`src/rtl/mux_tree_pipe_if.sv`:
```
// Handshake bundle for mux_tree_pipe: parallel sample bank on one side,
// single serial consumer on the other.
interface mux_tree_pipe_if #(
    parameter int WIDTH = 8,
    parameter int N_IN  = 8,
    parameter int SEL_W = $clog2(N_IN)
);
    logic [N_IN*WIDTH-1:0] in_data;
    logic [SEL_W-1:0]      in_sel;
    logic                  scan_en;
    logic                  in_valid;
    logic                  in_ready;
    logic [WIDTH-1:0]      out_data;
    logic [SEL_W-1:0]      out_chan;
    logic                  out_valid;
    logic                  out_ready;

    modport master (
        output in_data, in_sel, scan_en, in_valid, out_ready,
        input  in_ready, out_data, out_chan, out_valid
    );

    modport slave (
        input  in_data, in_sel, scan_en, in_valid, out_ready,
        output in_ready, out_data, out_chan, out_valid
    );
endinterface

```
`src/rtl/mux_tree_pipe.sv`:
```
// Pipelined N_IN:1 binary mux tree, one register stage per tree level, with a
// single global stall and an optional round-robin channel scanner.
module mux_tree_pipe #(
    parameter int WIDTH = 8,
    parameter int N_IN  = 8,
    parameter int SEL_W = $clog2(N_IN)
) (
    input  logic             clk,
    input  logic             rst_n,
    mux_tree_pipe_if.slave   bus
);
    localparam int LEVELS = SEL_W;
    // All level outputs packed back to back: level l owns N_IN>>(l+1) words.
    localparam int NWORDS = N_IN - 1;

    logic                    advance_s;
    logic                    accept_s;
    logic [SEL_W-1:0]        sel_eff_s;
    logic [SEL_W-1:0]        scan_cnt_r;
    logic [NWORDS*WIDTH-1:0] data_r;
    logic [NWORDS*WIDTH-1:0] data_nxt_s;
    logic [SEL_W-1:0]        tag_r [LEVELS];
    logic [LEVELS-1:0]       vld_r;

    // Word offset of level lvl's output group inside data_r.
    function automatic int roff(input int lvl);
        return N_IN - (N_IN >> lvl);
    endfunction

    // Global stall, acceptance and the select captured with the sample.
    always_comb begin
        advance_s = 1'b0;
        accept_s  = 1'b0;
        sel_eff_s = '0;
        if (!vld_r[LEVELS-1] || bus.out_ready) begin
            advance_s = 1'b1;
        end else begin
            advance_s = 1'b0;
        end
        accept_s = bus.in_valid && advance_s;
        if (bus.scan_en) begin
            sel_eff_s = scan_cnt_r;
        end else begin
            sel_eff_s = bus.in_sel;
        end
    end

    // 2:1 reductions feeding every stage; level l steers with tag bit l.
    always_comb begin
        data_nxt_s = data_r;
        for (int j = 0; j < (N_IN >> 1); j++) begin
            if (sel_eff_s[0]) begin
                data_nxt_s[(roff(0) + j)*WIDTH +: WIDTH] = bus.in_data[(2*j + 1)*WIDTH +: WIDTH];
            end else begin
                data_nxt_s[(roff(0) + j)*WIDTH +: WIDTH] = bus.in_data[(2*j)*WIDTH +: WIDTH];
            end
        end
        for (int l = 1; l < LEVELS; l++) begin
            for (int j = 0; j < (N_IN >> (l + 1)); j++) begin
                if (tag_r[l-1][l]) begin
                    data_nxt_s[(roff(l) + j)*WIDTH +: WIDTH] =
                        data_r[(roff(l-1) + 2*j + 1)*WIDTH +: WIDTH];
                end else begin
                    data_nxt_s[(roff(l) + j)*WIDTH +: WIDTH] =
                        data_r[(roff(l-1) + 2*j)*WIDTH +: WIDTH];
                end
            end
        end
    end

    // Pipeline stages: shift together on advance, hold everything otherwise.
    always_ff @(posedge clk) begin
        if (!rst_n) begin
            data_r <= '0;
            vld_r  <= '0;
            for (int l = 0; l < LEVELS; l++) begin
                tag_r[l] <= '0;
            end
        end else if (advance_s) begin
            data_r   <= data_nxt_s;
            vld_r[0] <= accept_s;
            tag_r[0] <= sel_eff_s;
            for (int l = 1; l < LEVELS; l++) begin
                vld_r[l] <= vld_r[l-1];
                tag_r[l] <= tag_r[l-1];
            end
        end else begin
            data_r <= data_r;
            vld_r  <= vld_r;
        end
    end

    // Round-robin scanner; N_IN is a power of two so the add wraps naturally.
    always_ff @(posedge clk) begin
        if (!rst_n) begin
            scan_cnt_r <= '0;
        end else if (accept_s && bus.scan_en) begin
            scan_cnt_r <= scan_cnt_r + SEL_W'(1);
        end else begin
            scan_cnt_r <= scan_cnt_r;
        end
    end

    assign bus.in_ready  = advance_s;
    assign bus.out_data  = data_r[(NWORDS-1)*WIDTH +: WIDTH];
    assign bus.out_chan  = tag_r[LEVELS-1];
    assign bus.out_valid = vld_r[LEVELS-1];

endmodule

```
`src/flat_wrapper.sv`:
```
// flat-port wrapper written by rule: the top's interface ports become plain ports
module mux_tree_pipe_flat 
#(
    parameter int WIDTH = 8,
    parameter int N_IN  = 8,
    parameter int SEL_W = $clog2(N_IN)
)
  (clk, rst_n, bus_in_data, bus_in_sel, bus_scan_en, bus_in_valid, bus_out_ready, bus_in_ready, bus_out_data, bus_out_chan, bus_out_valid);
  mux_tree_pipe_if #(.WIDTH(WIDTH), .N_IN(N_IN), .SEL_W(SEL_W)) bus_i ();
  input  logic clk;
  input  logic rst_n;
  input wire logic [$bits(bus_i.in_data)-1:0] bus_in_data;
  input wire logic [$bits(bus_i.in_sel)-1:0] bus_in_sel;
  input wire logic [$bits(bus_i.scan_en)-1:0] bus_scan_en;
  input wire logic [$bits(bus_i.in_valid)-1:0] bus_in_valid;
  input wire logic [$bits(bus_i.out_ready)-1:0] bus_out_ready;
  output wire logic [$bits(bus_i.in_ready)-1:0] bus_in_ready;
  output wire logic [$bits(bus_i.out_data)-1:0] bus_out_data;
  output wire logic [$bits(bus_i.out_chan)-1:0] bus_out_chan;
  output wire logic [$bits(bus_i.out_valid)-1:0] bus_out_valid;
  assign bus_i.in_data = bus_in_data;
  assign bus_i.in_sel = bus_in_sel;
  assign bus_i.scan_en = bus_scan_en;
  assign bus_i.in_valid = bus_in_valid;
  assign bus_i.out_ready = bus_out_ready;
  assign bus_in_ready = bus_i.in_ready;
  assign bus_out_data = bus_i.out_data;
  assign bus_out_chan = bus_i.out_chan;
  assign bus_out_valid = bus_i.out_valid;
  mux_tree_pipe #(.WIDTH(WIDTH), .N_IN(N_IN), .SEL_W(SEL_W)) u_core (.clk(clk), .rst_n(rst_n), .bus(bus_i));
endmodule
```
`config.mk`:
```
export PLATFORM = ihp-sg13g2
export DESIGN_NAME = mux_tree_pipe_flat
export DESIGN_NICKNAME = d
export VERILOG_FILES = /design/src/rtl/mux_tree_pipe_if.sv /design/src/rtl/mux_tree_pipe.sv /design/src/flat_wrapper.sv
export SDC_FILE = /design/constraint.sdc
export NUM_CORES = 1
export LEC_CHECK = 0
export ABC_AREA = 1
export BUFFER_PORTS_ARGS = -buffer_cell sg13g2_buf_2
export CAP_MARGIN = 20
export CORE_MARGIN = 17
export CORE_UTILIZATION = 36
export DETAILED_ROUTE_END_ITERATION = 7
export GPL_ROUTABILITY_DRIVEN = 0
export HOLD_SLACK_MARGIN = 0.02
export SKIP_LAST_GASP = 1
export SYNTH_ARGS = -nofsm -noshare
export SYNTH_HDL_FRONTEND = slang
export SYNTH_SLANG_ARGS = --single-unit
```
`constraint.sdc`:
```
create_clock -name clk -period 1.1 [get_ports clk]
set_clock_uncertainty 0.2 [all_clocks]
set_input_delay 0.22 -clock clk [delete_from_list [all_inputs] [get_ports clk]]
set_output_delay 0.22 -clock clk [all_outputs]
set_load 0.01 [all_outputs]
```
`ihp-sg13g2_excerpts/config.mk`:
```
# From ihp-sg13g2/config.mk (excerpt)
# A value set with ?= is a default, which the design's own settings replace.
export DONT_USE_CELLS += \
sg13g2_lgcp_1 \
sg13g2_sighold \
sg13g2_slgcp_1 \
sg13g2_dfrbp_2
export CORE_MARGIN ?= 17.5
export PLACE_DENSITY ?= 0.65
export MIN_ROUTING_LAYER    ?= Metal2
export MAX_ROUTING_LAYER    ?= Metal5
```
`ihp-sg13g2_excerpts/tech.lef`:
```
# From ihp-sg13g2/lef/sg13g2_tech.lef (excerpt)
LAYER Metal1
  TYPE ROUTING ;
  DIRECTION HORIZONTAL ;
  PITCH 0.42 ;
  WIDTH 0.16 ;
END Metal1
LAYER Metal2
  TYPE ROUTING ;
  DIRECTION VERTICAL ;
  PITCH 0.48 ;
  WIDTH 0.20 ;
END Metal2
LAYER Metal3
  TYPE ROUTING ;
  DIRECTION HORIZONTAL ;
  PITCH 0.42 ;
  WIDTH 0.20 ;
END Metal3
LAYER Metal4
  TYPE ROUTING ;
  DIRECTION VERTICAL ;
  PITCH 0.48 ;
  WIDTH 0.20 ;
END Metal4
LAYER Metal5
  TYPE ROUTING ;
  DIRECTION HORIZONTAL ;
  PITCH 0.42 ;
  WIDTH 0.20 ;
END Metal5
# From ihp-sg13g2/lef/sg13g2_stdcell.lef (excerpt)
SITE CoreSite
  CLASS CORE ;
  SIZE 0.48 BY 3.78 ;
END CoreSite
```
`ihp-sg13g2_excerpts/setRC.tcl`:
```
# From ihp-sg13g2/setRC.tcl (excerpt)
# kohm/um and pF/um, for estimates until the routed wires are extracted.
set_layer_rc -layer Metal2 -resistance 2.53519E-03 -capacitance 1.69121E-04
set_layer_rc -layer Metal3 -resistance 1.54329E-03 -capacitance 1.82832E-04
set_layer_rc -layer Metal4 -resistance 6.31424E-04 -capacitance 1.66454E-04
set_layer_rc -layer Metal5 -resistance 6.84051E-04 -capacitance 8.57431E-05
set_wire_rc -signal -resistance 2.07259E-03 -capacitance 1.73072E-04
set_wire_rc -clock -resistance 2.48603E-03 -capacitance 1.44812E-04
```
`ihp-sg13g2_excerpts/cells.lib`:
```
/* Parts of the Liberty data used for synthesis and timing (excerpt, values as in the source). It
   holds, for a selection of cell families, the type with the most total area after synthesis (run
   1). Some cells of the worst setup path after synthesis (run 1) are included. Delay tables are
   given for some arcs of that path. Of an arc's conditions, only those that set its delay on the
   path are kept. Further tables are examples, with their first few index points only. Everything
   else is left out. */
/* ihp-sg13g2/lib/sg13g2_stdcell_typ_1p20V_25C.lib */
library (sg13g2_stdcell_typ_1p20V_25C) {
  delay_model : table_lookup;
  capacitive_load_unit (1,pf);
  leakage_power_unit : "1pW";
  time_unit : "1ns";
  voltage_unit : "1V";
  nom_temperature : 25;
  nom_voltage : 1.2;
  operating_conditions (sg13g2_stdcell_typ_1p20V_25C) {
    process : 1;
    temperature : 25;
    voltage : 1.2;
  }
  power_lut_template (POWER_7x7ds1) {
    variable_1 : input_transition_time;
    variable_2 : total_output_net_capacitance;
  }
  lu_table_template (TIMING_DELAY_7x7ds1) {
    variable_1 : input_net_transition;
    variable_2 : total_output_net_capacitance;
  }
  power_lut_template (passive_POWER_7x1ds1) {
    variable_1 : input_transition_time;
  }
  cell (sg13g2_dfrbpq_1) {
    area : 48.9888;
    cell_leakage_power : 510.516;
    pin (Q) {
      direction : "output";
      function : "IQ";
    }
    pin (CLK) {
      direction : "input";
      capacitance : 0.00276968;
      rise_capacitance : 0.00296935;
      fall_capacitance : 0.00253673;
      internal_power () {
        rise_power (passive_POWER_7x1ds1) {
          index_1 ("0.0186, 0.0966, 0.174");
          values ( \
            "0.0110468, 0.0106605, 0.0106869" \
          );
        }
      }
    }
    pin (D) {
      direction : "input";
      capacitance : 0.00141962;
      rise_capacitance : 0.00140953;
      fall_capacitance : 0.00142972;
    }
    pin (RESET_B) {
      direction : "input";
      capacitance : 0.00508666;
      rise_capacitance : 0.00509659;
      fall_capacitance : 0.00507838;
    }
    ff (IQ,IQN) {
      clear : "RESET_B'";
      clocked_on : "CLK";
      next_state : "D";
    }
  }
  cell (sg13g2_nand2_1) {
    area : 7.2576;
    cell_leakage_power : 81.2456;
    pin (Y) {
      direction : "output";
      function : "!(A*B)";
      internal_power () {
        related_pin : "B";
        rise_power (POWER_7x7ds1) {
          index_1 ("0.0186, 0.0966");
          index_2 ("0.001, 0.0234");
          values ( \
            "0.00191815, 0.00206323", \
            "0.00176814, 0.00192937" \
          );
        }
      }
    }
    pin (A) {
      direction : "input";
      capacitance : 0.00288593;
      rise_capacitance : 0.00292764;
      fall_capacitance : 0.00284422;
    }
    pin (B) {
      direction : "input";
      capacitance : 0.00297812;
      rise_capacitance : 0.00309603;
      fall_capacitance : 0.0028602;
    }
  }
  cell (sg13g2_nand2_2) {
    area : 10.8864;
    pin (Y) {
      direction : "output";
      function : "!(A*B)";
      timing () {
        related_pin : "A";
        timing_sense : negative_unate;
        timing_type : combinational;
        cell_rise (TIMING_DELAY_7x7ds1) {
          index_1 ("0.0186, 0.0966, 0.174, 0.3294, 0.6408, 1.263, 2.5074");
          index_2 ("0.001, 0.0468, 0.078, 0.1296, 0.216, 0.36, 0.6");
          values ( \
            "0.0204448, 0.0866931, 0.130066, 0.201709, 0.321519, 0.521535, 0.854174", \
            "0.0389719, 0.129352, 0.17423, 0.246253, 0.366263, 0.566894, 0.898911", \
            "0.0479238, 0.162963, 0.213153, 0.287989, 0.408361, 0.608127, 0.94122", \
            "0.0586559, 0.215349, 0.278572, 0.365618, 0.493871, 0.696396, 1.0294", \
            "0.0700427, 0.290943, 0.376267, 0.490198, 0.644725, 0.866484, 1.20814", \
            "0.0791267, 0.387389, 0.510154, 0.665455, 0.870482, 1.14542, 1.53377", \
            "0.0791996, 0.503868, 0.678895, 0.90381, 1.19155, 1.56492, 2.05927" \
          );
        }
      }
    }
    pin (A) {
      direction : "input";
      capacitance : 0.00559162;
      rise_capacitance : 0.00568422;
      fall_capacitance : 0.00549903;
    }
    pin (B) {
      direction : "input";
      capacitance : 0.00571313;
      rise_capacitance : 0.00595231;
      fall_capacitance : 0.00547395;
    }
  }
  cell (sg13g2_o21ai_1) {
    area : 9.072;
    cell_leakage_power : 126.64;
    pin (Y) {
      direction : "output";
      function : "!((A1+A2)*B1)";
      timing () {
        related_pin : "B1";
        timing_sense : negative_unate;
        timing_type : combinational;
        when : "(!A1 * A2)";
        cell_rise (TIMING_DELAY_7x7ds1) {
          index_1 ("0.0186, 0.0966, 0.174, 0.3294, 0.6408, 1.263, 2.5074");
          index_2 ("0.001, 0.0234, 0.039, 0.0648, 0.108, 0.18, 0.3");
          values ( \
            "0.0262113, 0.103863, 0.156151, 0.242507, 0.386914, 0.627693, 1.0289", \
            "0.049992, 0.147256, 0.200681, 0.287231, 0.43188, 0.672791, 1.0747", \
            "0.0625123, 0.18345, 0.241251, 0.329751, 0.474512, 0.715363, 1.11694", \
            "0.0802571, 0.241576, 0.311932, 0.411152, 0.56194, 0.803997, 1.20556", \
            "0.103777, 0.328262, 0.421662, 0.547293, 0.722422, 0.979961, 1.38616", \
            "0.13537, 0.446501, 0.576663, 0.744918, 0.972709, 1.28196, 1.72688", \
            "0.176977, 0.604649, 0.788552, 1.02673, 1.33513, 1.7471, 2.29607" \
          );
        }
      }
    }
    pin (A1) {
      direction : "input";
      capacitance : 0.00337155;
      rise_capacitance : 0.00346418;
      fall_capacitance : 0.00327892;
    }
    pin (A2) {
      direction : "input";
      capacitance : 0.0033406;
      rise_capacitance : 0.00352754;
      fall_capacitance : 0.00315366;
    }
    pin (B1) {
      direction : "input";
      capacitance : 0.00320963;
      rise_capacitance : 0.00329962;
      fall_capacitance : 0.00311964;
    }
  }
}
```
# The excerpt's cells in the synthesized netlist (run 1)
[synth_cells_by_type] cell_type="dfrbpq_1" count=71 total_area_um2=3478.2
[synth_cells_by_type] cell_type="nand2_1" count=127 total_area_um2=921.7
[synth_cells_by_type] cell_type="o21ai_1" count=58 total_area_um2=526.2
[synth_cells_by_type] cell_type="nand2_2" count=4 total_area_um2=43.5
[synth_cells_by_type] cell_type="other types (13)" count=243 total_area_um2=1897.9
[synth_cells_by_type] cell_type="all cells" count=503 total_area_um2=6867.5

# Worst setup path after synthesis (run 1), arc by arc
# Ideal clock, no wire load.
[synth_launch] path_type="input-to-reg" port_arrival_ns=0.2200
[synth_arcs] cell_type="inv_1" arc="A->Y" edge_in_out="rise->fall" input_transition_ns=0.0000 fanout=2 load_pF=0.0085 arc_delay_ns=0.0307 out_arrival_ns=0.2507
[synth_arcs] cell_type="nand2_2" arc="A->Y" edge_in_out="fall->rise" input_transition_ns=0.0287 fanout=4 load_pF=0.0217 arc_delay_ns=0.0541 out_arrival_ns=0.3048
[synth_arcs] cell_type="inv_1" arc="A->Y" edge_in_out="rise->fall" input_transition_ns=0.0642 fanout=2 load_pF=0.0085 arc_delay_ns=0.0539 out_arrival_ns=0.3587
[synth_arcs] cell_type="nor2_2" arc="B->Y" edge_in_out="fall->rise" input_transition_ns=0.0404 fanout=3 load_pF=0.0140 arc_delay_ns=0.0787 out_arrival_ns=0.4374
[synth_arcs] cell_type="buf_8" arc="A->X" edge_in_out="rise->rise" input_transition_ns=0.0781 fanout=10 load_pF=0.0389 arc_delay_ns=0.0997 out_arrival_ns=0.5371
[synth_arcs] cell_type="buf_4" arc="A->X" edge_in_out="rise->rise" input_transition_ns=0.0351 fanout=10 load_pF=0.0293 arc_delay_ns=0.1029 out_arrival_ns=0.6400
[synth_arcs] cell_type="nand2_1" arc="A->Y" edge_in_out="rise->fall" input_transition_ns=0.0465 fanout=1 load_pF=0.0031 arc_delay_ns=0.0478 out_arrival_ns=0.6878
[synth_arcs] cell_type="o21ai_1" arc="B1->Y" edge_in_out="fall->rise" input_transition_ns=0.0454 fanout=1 load_pF=0.0014 arc_delay_ns=0.0359 out_arrival_ns=0.7237
[synth_path_end] t_arrival_ns=0.7237 t_required_ns=0.7731 setup_slack_ns=0.0494

==> results.txt, run 1 <==
The run finished, with violations left. The final reports fail on max-fanout violations, negative setup slack. Summed over all nets, the half-perimeter wirelength after detailed placement is roughly 11000 µm. The final layout net count came out at around 860. The worst hold path belongs to the class primary input to register. The post-place instance area is 0.00865 mm².

The growth of design area from synthesis to finish is 51.5%. The filler cell count in the final layout came out at just over 1k. The share of layout cells above drive strength 1 came out at 20.1%. The worst endpoint required time came out at between 0.6 and 0.7 ns.

At the placement stage, the worst setup path has a slack of -0.147 ns. The number of DRC markers in iteration 0 came out at around 220. The via-per-instance ratio came out at 4.80. The category of the critical setup timing path is register to output port. The number of antenna violations at the first check in global routing was 0.

The maximum fanout along the worst path is 3. The static leakage is 0.602 µW. The total congestion overflow came out at 0. The post-route worst setup slack came out at -0.0632 ns. The remaining antenna violation count after routing is 0. The total negative slack came out at -0.0920 ns. The total routing resource utilization after global routing is 7.22%. Synthesis handed over a netlist of approximately 500 instances. The root buffer cell chosen for the clock tree is sg13g2_buf_4. The clock passes through at most 2 buffers. The die is 172 µm tall. The number of unique standard cell types used by synthesis is 17. Once layout is done, the placed cells without fillers occupy 0.0104 mm². The port buffer count came out at 84. The worst setup path is captured at an output port. The count of vias placed by the detailed router is about 3.8k. The data arrival at the endpoint of the critical path is 0.74 ns.

The highest attainable clock frequency came out at 0.860 GHz. The effective utilization at floorplan is 36.6%. The count of TritonRoute iterations in the first routing pass came out at 4. The pin count of the biggest net entering global routing is 17.

The worst IR drop on VDD came out at ~12 mV. After detailed routing, the total wire length is 15100 µm. The TritonCTS clock tree is built. The core area is about 0.019 mm².

Setup repair after global routing could not meet its margin everywhere. The startpoint class of the critical path is a register. After synthesis, the mean cell area works out to 13.7 µm². The sum of internal, switching and leakage power came out at 6340 µW. Summing the sequential cell areas from Yosys gives 50.6% of the chip area. After floorplanning, the core was divided into 36 placement rows.

At the later pin of the worst-skew pair, clock insertion delay measures 0.34 ns. The pin slew with the least headroom to its limit is 0.200 ns. The worst relative slew slack came out at 92.0%. The number of buffers inserted during clock tree synthesis came out at 17. The top-level I/O count came out at 85. The number of tap cells inserted is 0.

The max-fanout violation count was 1. The most common cell after layout, fill and taps aside is sg13g2_nand2_1. The die boundary width is between 150 and 200 µm.

The DRC violation count after routing is 0. The total standard cell area after synthesis is 0.00687 mm². The floorplan step defined a die boundary enclosing a little under 0.03 mm². The yosys synthesis warning count is 1.

The final standard cell utilization of the core is around 56%. The final-report max-slew violation count is 0. The repair_antennas step left the layout with diodes totalling 0. The via count of the first global-routing pass is 3936. The clock sink count is 71. The count of max-cap constraint violations is 0. The total setup violations reported at the end of the flow came out at 5. The power density over cell area came out at 610 mW/mm². The count of H-tree levels built during CTS is 4. After detailed routing, the average wire length per cell comes to 19.1 µm. The post-layout minimum cycle time came out at 1.16 ns. The first global-routing pass estimated 24200 µm of wire. The final critical-path share of the clock period came out at 106%.

The final count of hold timing violations is 0. The post-synthesis register bit count is 71. The clock transition at the register clock pins on the worst setup and hold paths after CTS is 0.03 ns.

In the layout the commonest cells are sg13g2_nand2_1, sg13g2_inv_1, sg13g2_buf_2.
[worst max-delay path: stages, from the launching register on]
cell and delay, ns:
sg13g2_dfrbpq_2 0.19, sg13g2_nand2_2 0.05, sg13g2_buf_1 0.08, sg13g2_buf_2 0.09
[timing repair]
action / CTS / global route
setup endpoints to repair: 24 / 60
hold buffers: 71 / 0
cloned: 0 / 0
gates resized for setup: 1 / 21
pin swaps: 1 / 23
endpoints found under the hold margin: 39 / 0
setup buffers: 2 / 2
[cell usage after synthesis, drive strengths merged]
cell    number  share of area (%)
nand2      131                 14
o21ai       58                7.7
nor2b        1               0.13
nand3       65                8.6
inv         90                7.2
nor2         7               0.85
tiehi        1               0.11
buf         39                5.5
dfrbpq      71                 51
a21oi        7               0.92
nand2b      33                4.4
[power by group]
part / total [µW] / switching (µW) / internal [µW]
registers: 3750 / 52.4 / 3690
logic: 769 / 330 / 439
clock network: 1830 / 709 / 1120
total: 6340 / 1090 / 5250
[layout make-up]
type	count	area [µm²]	area share, %
inverters	90	492	4.72
clock buffers	17	392	3.77
flip-flops and latches	71	3480	33.4
repair buffers	230	2950	28.3
clock inverters	9	49.0	0.471
tie cells	71	515	4.95
multi-input cells	302	2530	24.3
[state kept, by name (all words and copies together) (netlist names)]
name	flops
u_core.data_r	56
u_core.scan_cnt_r	3
u_core.tag_r	9
u_core.vld_r	3
[through the flow]
step           cells  hold slack, ns
2_1_floorplan    573          0.0674
3_3_place_gp     689          0.0740
3_5_place_dp     689          0.0816
4_1_cts          788          0.0123
5_1_grt          790          0.0294
6_report         790          0.0316
[worst paths after layout]
check                          start                 end  slack, ns  depth (start not counted)
setup / recovery     u_core.vld_r[2]        bus_in_ready      -0.06                          3
hold reg to reg   u_core.tag_r[0][0]  u_core.tag_r[0][3]       0.09                          2
setup reg to reg     u_core.vld_r[2]    u_core.data_r[1]      -0.01                          7
hold / removal         bus_out_ready     u_core.vld_r[0]       0.03                          6
[routing by layer]
| metal | wire (µm) | GRT usage (%) |
|---|---|---|
| Metal2 | 8670 | 19.3 |
| Metal4 | 425 | 0.0616 |
| Metal3 | 5970 | 10.6 |
| Metal5 | 0 | 0 |
[logic make-up (layout without fill, tap and decap cells)]
logic type             Yosys count  count (layout)  share of synthesized area, %
AND/OR/NAND/NOR                237             237                          28.0
other                            1              71                         0.106
buffers and inverters          129             346                          12.7
flip-flops                      71              71                          50.6
AO/OA/AOI/OAI                   65              65                          8.59
(Power assumes the default switching activity.)
==> run 2, diff against run 1 <==
==> constraint.sdc (replaced) <==
create_clock -name clk -period 1.1 [get_ports clk]
set_clock_uncertainty 0.2 [all_clocks]
set_input_delay 0.11 -clock clk [delete_from_list [all_inputs] [get_ports clk]]
set_output_delay 0.11 -clock clk [all_outputs]
set_load 0.01 [all_outputs]
==> run 2 against run 1 <==
  * The run ends with negative hold slack, max-fanout violations unresolved
  * Flip-flop and latch count is the same
  * Fmax is 6.8% higher
  * Non-clock buffer count down 14
  * Combinational power shrank 0.5%
  * Critical endpoint is now u_core.tag_r[0][3]
==> results.txt, run 2 (synthesized netlist as in run 1, its figures left out) <==
The max-fanout violation count is 1 (unchanged). Violations in the final reports: negative hold slack, max-fanout violations (was max-fanout violations, negative setup slack). The per-cell routed wire length came out at 19.3 µm (was 19.1 µm).

The worst endpoint required time is 1.10 ns (was 0.68 ns). The category of the critical setup timing path is primary input to register (was register to output port). The worst relative slew slack came out at 91.9% (was 92.0%). The switching part of the total power is 17.2% (about the same). The count of H-tree levels built during CTS came to 4 (unchanged). The sum of routed wire length over all layers is 15000 µm (was 15100 µm).

The HPWL after detailed placement is 10600 µm (about the same). The sum of internal, switching and leakage power is 6340 µW (about the same). The data arrival at the endpoint of the critical path is 1.09 ns (was 0.74 ns). The Metal4 wire length came to 628 µm (was 425 µm).

The die boundary height is 172 µm (unchanged). The clock transition at the register clock pins on the worst setup and hold paths after CTS is 0.03 ns (about the same). The final-layout worst hold slack came out at -0.0903 ns (was 0.0316 ns).

The post-layout instance area is 0.0103 mm² (was 0.0104 mm²). The number of antenna violations at the first check in global routing came out at 0 (unchanged). The number of hold buffers added after CTS came out at 71 (unchanged). The clock tree root buffer cell was sg13g2_buf_4 (unchanged).

The via count of the first global-routing pass was 3840 (was 3936). The final-report max-slew violation count is 0 (unchanged). The cell internal power dissipation was 5250 µW (about the same). The core area is 0.0187 mm² (unchanged). The highest attainable clock frequency came to 0.918 GHz (was 0.860 GHz).

The total congestion overflow came out at 0 (unchanged). The worst IR drop on VDD is 16.5 mV (was 11.9 mV). The effective utilization at floorplan came to 36.6% (unchanged). The total setup violations reported at the end of the flow came out at 0 (was 5). The die boundary width is 172 µm (unchanged). The count of TritonRoute iterations in the first routing pass came to 4 (unchanged). The critical path's largest stage delay came to 0.34 ns (was 0.19 ns). The post-layout minimum cycle time came out at 1.09 ns (was 1.16 ns).

The final standard cell utilization of the core is 54.7% (was 55.5%). The standard cell with the maximum stage delay on the critical path was sg13g2_dlygate4sd3_1 (was sg13g2_dfrbpq_2). The clock sink count came out at 71 (unchanged). The startpoint class of the critical path is a primary input (was register). The TritonCTS clock tree is built (unchanged). Commonest cells after routing, fill and taps aside: sg13g2_nand2_1, sg13g2_inv_1, sg13g2_buf_2 (unchanged). The total routing resource utilization after global routing is 7.04% (was 7.22%). The wire length on Metal2 came to 8490 µm (was 8670 µm). The number of tap cells inserted is 0 (unchanged). The post-place instance area was 0.00848 mm² (was 0.00865 mm²).

The power density over cell area came out at 618 mW/mm² (was 610 mW/mm²). The top-level I/O count came out at 85 (unchanged). The port buffer count came out at 84 (unchanged).

The count of max-cap constraint violations is 0 (unchanged). The row count came out at 36 (unchanged). The first-pass GRT wire length came out at 23500 µm (was 24200 µm). The remaining antenna violation count after routing came to 0 (unchanged). The maximum fanout along the worst path came out at 8 (was 3).

The maximum buffer depth of the clock tree is 2 (unchanged). The pin count of the biggest net entering global routing came out at 17 (unchanged). The net switching power came to 1090 µW (about the same).

The part of the power in combinational logic came out at 12.1% (about the same). Status: finished with violations (unchanged). The clock network power share came out at 28.8% (about the same). Unrepaired setup endpoints after global routing: true (unchanged). The insertion delay to the later sink of the worst-skew pair came out at 0.33 ns (was 0.34 ns).

The register with the highest flop count is u_core.data_r (unchanged). The element type at the critical path end was a register (was output port). The relative contribution of sequential cells to total power came out at 59.1% (was 59.0%).

The final count of hold timing violations came out at 5 (was 0). The area of the die came out at 0.0296 mm² (unchanged). The via-per-instance ratio came to 4.85 (was 4.80).

The number of flip-flops under the largest register name came to 56 (unchanged). The final layout net count came out at 841 (was 855). Registers with the highest flip-flop counts: u_core.data_r: 56 flops, u_core.tag_r: 9 flops (unchanged). Cells along the critical path: dlygate4sd3_1 > buf_2 > inv_1 > nor2_2 > buf_4 > buf_8 > nand2_1 > o21ai_1 (was nand2_2 > buf_1 > buf_2).

The static leakage is 0.604 µW (was 0.602 µW). The pin slew with the least headroom to its limit came out at 0.203 ns (was 0.200 ns). The growth of design area from synthesis to finish came out at 49.4% (was 51.5%). The share of layout cells above drive strength 1 is 19.6% (was 20.1%).

The final critical-path share of the clock period is 99.0% (was 106%). The class of the worst hold path was primary input to register (unchanged). The number of buffers inserted during clock tree synthesis was 17 (unchanged). The Metal3 wire length came out at 5880 µm (was 5970 µm). The count of vias placed by the detailed router came out at 3763 (was 3790). The most common cell after layout, fill and taps aside is sg13g2_nand2_1 (unchanged). The DRC violation count after routing is 0 (unchanged). The number of DRC markers in iteration 0 came to 141 (was 215).

The count of inserted antenna diode cells is 0 (unchanged).
run 2: cell count changes in the layout (fill, tap and decap cells not counted), moves of 3 or more:
cell            previous run  this run
sg13g2_buf_8              40        37
sg13g2_buf_4              11         8
sg13g2_buf_1              30        20
sg13g2_nand2_2             8         4
sg13g2_nand2_1           123       127
run 2: critical path, delay by kind of cell:
family	cells	cell delay, ns
and+or+nand+nor	2	0.18
buffers and inverters	5	0.76
AOI/OAI and AO/OA	1	0.04
run 2: power by group through the flow:
stage               sequential [µW]  clock, µW  combinational, µW
global route                   3760       1970                845
global placement               3780          0                548
finish                         3750       1830                765
floorplan                      3760          0                331
CTS                            3750       1880                715
detailed placement             3780          0                561
run 2: stage by stage:
step	hold slack, ns	std cells	worst slack, ns	TNS (ns)
after global routing	-0.0890	776	-0.0442	-1.05
after global placement	0.0731	673	0.00656	0
after detailed placement	0.0814	673	0.000318	0
after CTS	-0.133	770	0.00165	0
final	-0.0903	776	0.0108	0
after floorplan	-0.00444	573	0.0926	0
run 2: what timing repair did:
| action | in CTS | in global routing |
|---|---|---|
| hold endpoints to repair | 45 | 9 |
| endpoints found under the setup margin | 0 | 60 |
| resized for setup | 0 | 20 |
| setup buffers | 0 | 6 |
run 2: layer usage:
layer | vias up | global-route usage, % | share of wire, %
Metal1 | 2058 | - | -
Metal5 | - | 0 | 0
Metal3 | 89 | 10.3 | 39
Metal2 | 1616 | 18.7 | 57
Metal4 | 0 | 0.231 | 4.2
run 2: area by class of cell:
type	instances	area, µm²
clock inverters	9	49.0
fillers	1065	8490
multi-input cells	302	2510
flip-flops and latches	71	3480
inverters	90	494
tie cells	71	515
clock buffers	17	392
repair buffers	216	2820
run 2: final timing paths:
path,from,to,slack (ns),cells after the start
hold / removal,bus_out_ready,u_core.vld_r[2],-0.09,5
setup reg to reg,u_core.vld_r[2],u_core.tag_r[0][3],0.02,7
hold reg to reg,u_core.tag_r[0][3],u_core.tag_r[0][6],0.09,2
setup / recovery,rst_n,u_core.tag_r[0][3],0.01,8
==> run 3, diff against run 2 <==
--- a/config.mk
+++ b/config.mk
@@ -13,6 +13,7 @@
 export DETAILED_ROUTE_END_ITERATION = 7
 export GPL_ROUTABILITY_DRIVEN = 0
 export HOLD_SLACK_MARGIN = 0.02
+export MAX_ROUTING_LAYER = Metal4
 export SKIP_LAST_GASP = 1
 export SYNTH_ARGS = -nofsm -noshare
 export SYNTH_HDL_FRONTEND = slang
==> run 3 against run 2 <==
  * The run still ends with negative hold slack, max-fanout violations unresolved
  * Hold slack got worse by 0.0017 ns
  * Sequential share of layout area decreased by 0.28 points
  * Register-to-register slack hardly changed
  * First-iteration DRC count grew 47%
  * Fmax shrank 0.79%
  * Via count grew 0.21%
==> results.txt, run 3 (synthesized netlist as in run 1, its figures left out) <==
The path depth of the worst reg2reg path is 7 (unchanged). The final-layout worst hold slack came out at -0.0920 ns (was -0.0903 ns). The element type at the critical path end was a register (unchanged). The relative contribution of sequential cells to total power came out at 58.9% (was 59.1%). Violations in the final reports: negative hold slack, max-fanout violations (unchanged). The number of antenna violations at the first check in global routing is 0 (unchanged). The cell internal power dissipation came to 5270 µW (was 5250 µW). The count of inserted antenna diode cells came out at 0 (unchanged). The die boundary width came out at 172 µm (unchanged). Registers with the highest flip-flop counts: u_core.data_r: 56 flops, u_core.tag_r: 9 flops (unchanged). The row count came out at 36 (unchanged). The total negative slack came out at 0 ns (unchanged). The port buffer count came out at 84 (unchanged). The data arrival at the endpoint of the critical path came to 1.11 ns (was 1.09 ns).

The number of DRC markers in iteration 0 is 207 (was 141). The clock network power share is 28.7% (was 28.8%). The HPWL after detailed placement came out at 10600 µm (unchanged). The number of tap cells inserted came out at 0 (unchanged). The core area is 0.0187 mm² (unchanged). The class of the worst hold path was primary input to register (unchanged). The via count of the first global-routing pass is 3870 (was 3840).

The clock transition at the register clock pins on the worst setup and hold paths after CTS is 0.03 ns (about the same). The power density over cell area came out at 615 mW/mm² (was 618 mW/mm²). The DRC violation count after routing came out at 0 (unchanged). The pin slew with the least headroom to its limit came to 0.205 ns (was 0.203 ns).

The critical path's largest stage delay came to 0.34 ns (about the same). The most common cell after layout, fill and taps aside is sg13g2_nand2_1 (unchanged). The per-cell routed wire length came out at 19.4 µm (was 19.3 µm). The count of H-tree levels built during CTS came to 4 (unchanged). The number of hold buffers added after CTS came to 71 (unchanged). The sum of routed wire length over all layers is 15100 µm (was 15000 µm). The switching part of the total power came out at 17.2% (about the same). The clock sink count is 71 (unchanged). The share of layout cells above drive strength 1 came out at 19.8% (was 19.6%). The standard cell with the maximum stage delay on the critical path was sg13g2_dlygate4sd3_1 (unchanged). The TritonCTS clock tree is built (unchanged). The final count of hold timing violations came out at 5 (unchanged). The static leakage came to 0.602 µW (was 0.604 µW). The growth of design area from synthesis to finish came out at 50.6% (was 49.4%).

The first-pass GRT wire length was 23700 µm (was 23500 µm). The total setup violations reported at the end of the flow came out at 0 (unchanged). The insertion delay to the later sink of the worst-skew pair is 0.33 ns (about the same). The register with the highest flop count is u_core.data_r (unchanged). The max-fanout violation count came to 1 (unchanged). The worst IR drop on VDD came out at 13.4 mV (was 16.5 mV).

The final critical-path share of the clock period is 99.8% (was 99.0%). The worst relative slew slack came out at 91.8% (was 91.9%). The worst endpoint required time is 1.12 ns (was 1.10 ns). The post-layout minimum cycle time is 1.10 ns (was 1.09 ns). The final-report max-slew violation count came out at 0 (unchanged). The via-per-instance ratio came out at 4.85 (about the same).

The number of buffers inserted during clock tree synthesis is 17 (unchanged). The count of max-cap constraint violations is 0 (unchanged). The highest attainable clock frequency is 0.911 GHz (was 0.918 GHz).

The wire length on Metal2 came out at 8760 µm (was 8490 µm). The sum of internal, switching and leakage power came out at 6360 µW (was 6340 µW). The final standard cell utilization of the core came out at 55.2% (was 54.7%). The category of the critical setup timing path is primary input to register (unchanged). Status: finished with violations (unchanged). The effective utilization at floorplan came to 36.6% (unchanged).

The count of TritonRoute iterations in the first routing pass was 4 (unchanged). The die boundary height came out at 172 µm (unchanged). The pre-CTS worst setup slack came out at 0.000318 ns (unchanged). The startpoint class of the critical path is a primary input (unchanged). The Metal3 wire length came out at 5820 µm (was 5880 µm). The part of the power in combinational logic is 12.3% (was 12.1%). The pin count of the biggest net entering global routing is 17 (unchanged). The count of cells along the worst hold path came out at 5 (unchanged).

The area of the die came out at 0.0296 mm² (unchanged). The number of flip-flops under the largest register name is 56 (unchanged). The net switching power is 1090 µW (about the same). The remaining antenna violation count after routing was 0 (unchanged). Unrepaired setup endpoints after global routing: true (unchanged).

The Metal4 wire length was 503 µm (was 628 µm). Cells along the critical path: dlygate4sd3_1 > buf_2 > inv_1 > nor2_2 > buf_8 > buf_1 > nand3_1 > nand2_1 (was dlygate4sd3_1 > buf_2 > inv_1 > nor2_2 > buf_4 > buf_8 > nand2_1 > o21ai_1). The top-level I/O count came out at 85 (unchanged).

The final layout net count is 842 (was 841). The count of vias placed by the detailed router is 3771 (was 3763). The post-route worst setup slack is 0.00213 ns (was 0.0108 ns). The total congestion overflow came to 0 (unchanged).

The maximum fanout along the worst path came out at 7 (was 8). The maximum buffer depth of the clock tree came to 2 (unchanged). The total routing resource utilization after global routing is 9.77% (was 7.04%). The clock tree root buffer cell was sg13g2_buf_4 (unchanged). Commonest cells after routing, fill and taps aside: sg13g2_nand2_1, sg13g2_inv_1, sg13g2_buf_2 (unchanged).
run 3: final timing paths:
kind / startpoint / to / slack (ns)
hold / removal: bus_out_ready / u_core.vld_r[2] / -0.09
setup reg to reg: u_core.vld_r[2] / u_core.data_r[9] / 0.01
hold reg to reg: u_core.tag_r[0][3] / u_core.tag_r[0][6] / 0.09
setup / recovery: rst_n / u_core.data_r[9] / 0.002
run 3: metal layers:
metal / track usage [%] / up-vias / part of all wire, %
Metal1: - / 2066 / -
Metal2: 18.8 / 1626 / 58
Metal3: 10.1 / 79 / 39
Metal4: 0.231 / 0 / 3.3
Metal5: - / - / 0
run 3: worst max-delay path, delay by kind of cell:
kind                   cells  cell delay [ns]
buffers and inverters      5             0.72
AND/OR/NAND/NOR            3             0.29
run 3: repair_timing:
action / CTS / global route
resized for setup: 0 / 27
setup endpoints to repair: 0 / 59
setup buffers: 0 / 7
endpoints found under the hold margin: 45 / 10
run 3: area by class of cell:
type,instances,area [µm²]
Clock buffer,17,392
Inverter,90,494
Sequential cell,71,3480
Tie cell,71,515
Clock inverter,9,49.0
Fill cell,1056,8400
Multi-Input combinational cell,302,2510
Timing Repair Buffer,217,2900
run 3: per-stage QoR:
stage,cell area (µm²),instances
6_report,10300,777
4_1_cts,10100,770
3_5_place_dp,8480,673
3_3_place_gp,8480,673
5_1_grt,10300,777
2_1_floorplan,7380,573
run 3: power groups by stage:
stage / registers, µW / clock network (µW) / logic (µW)
2_1_floorplan: 3760 / 0 / 331
3_3_place_gp: 3780 / 0 / 548
3_5_place_dp: 3780 / 0 / 561
4_1_cts: 3750 / 1880 / 715
5_1_grt: 3760 / 1970 / 864
6_report: 3750 / 1830 / 783
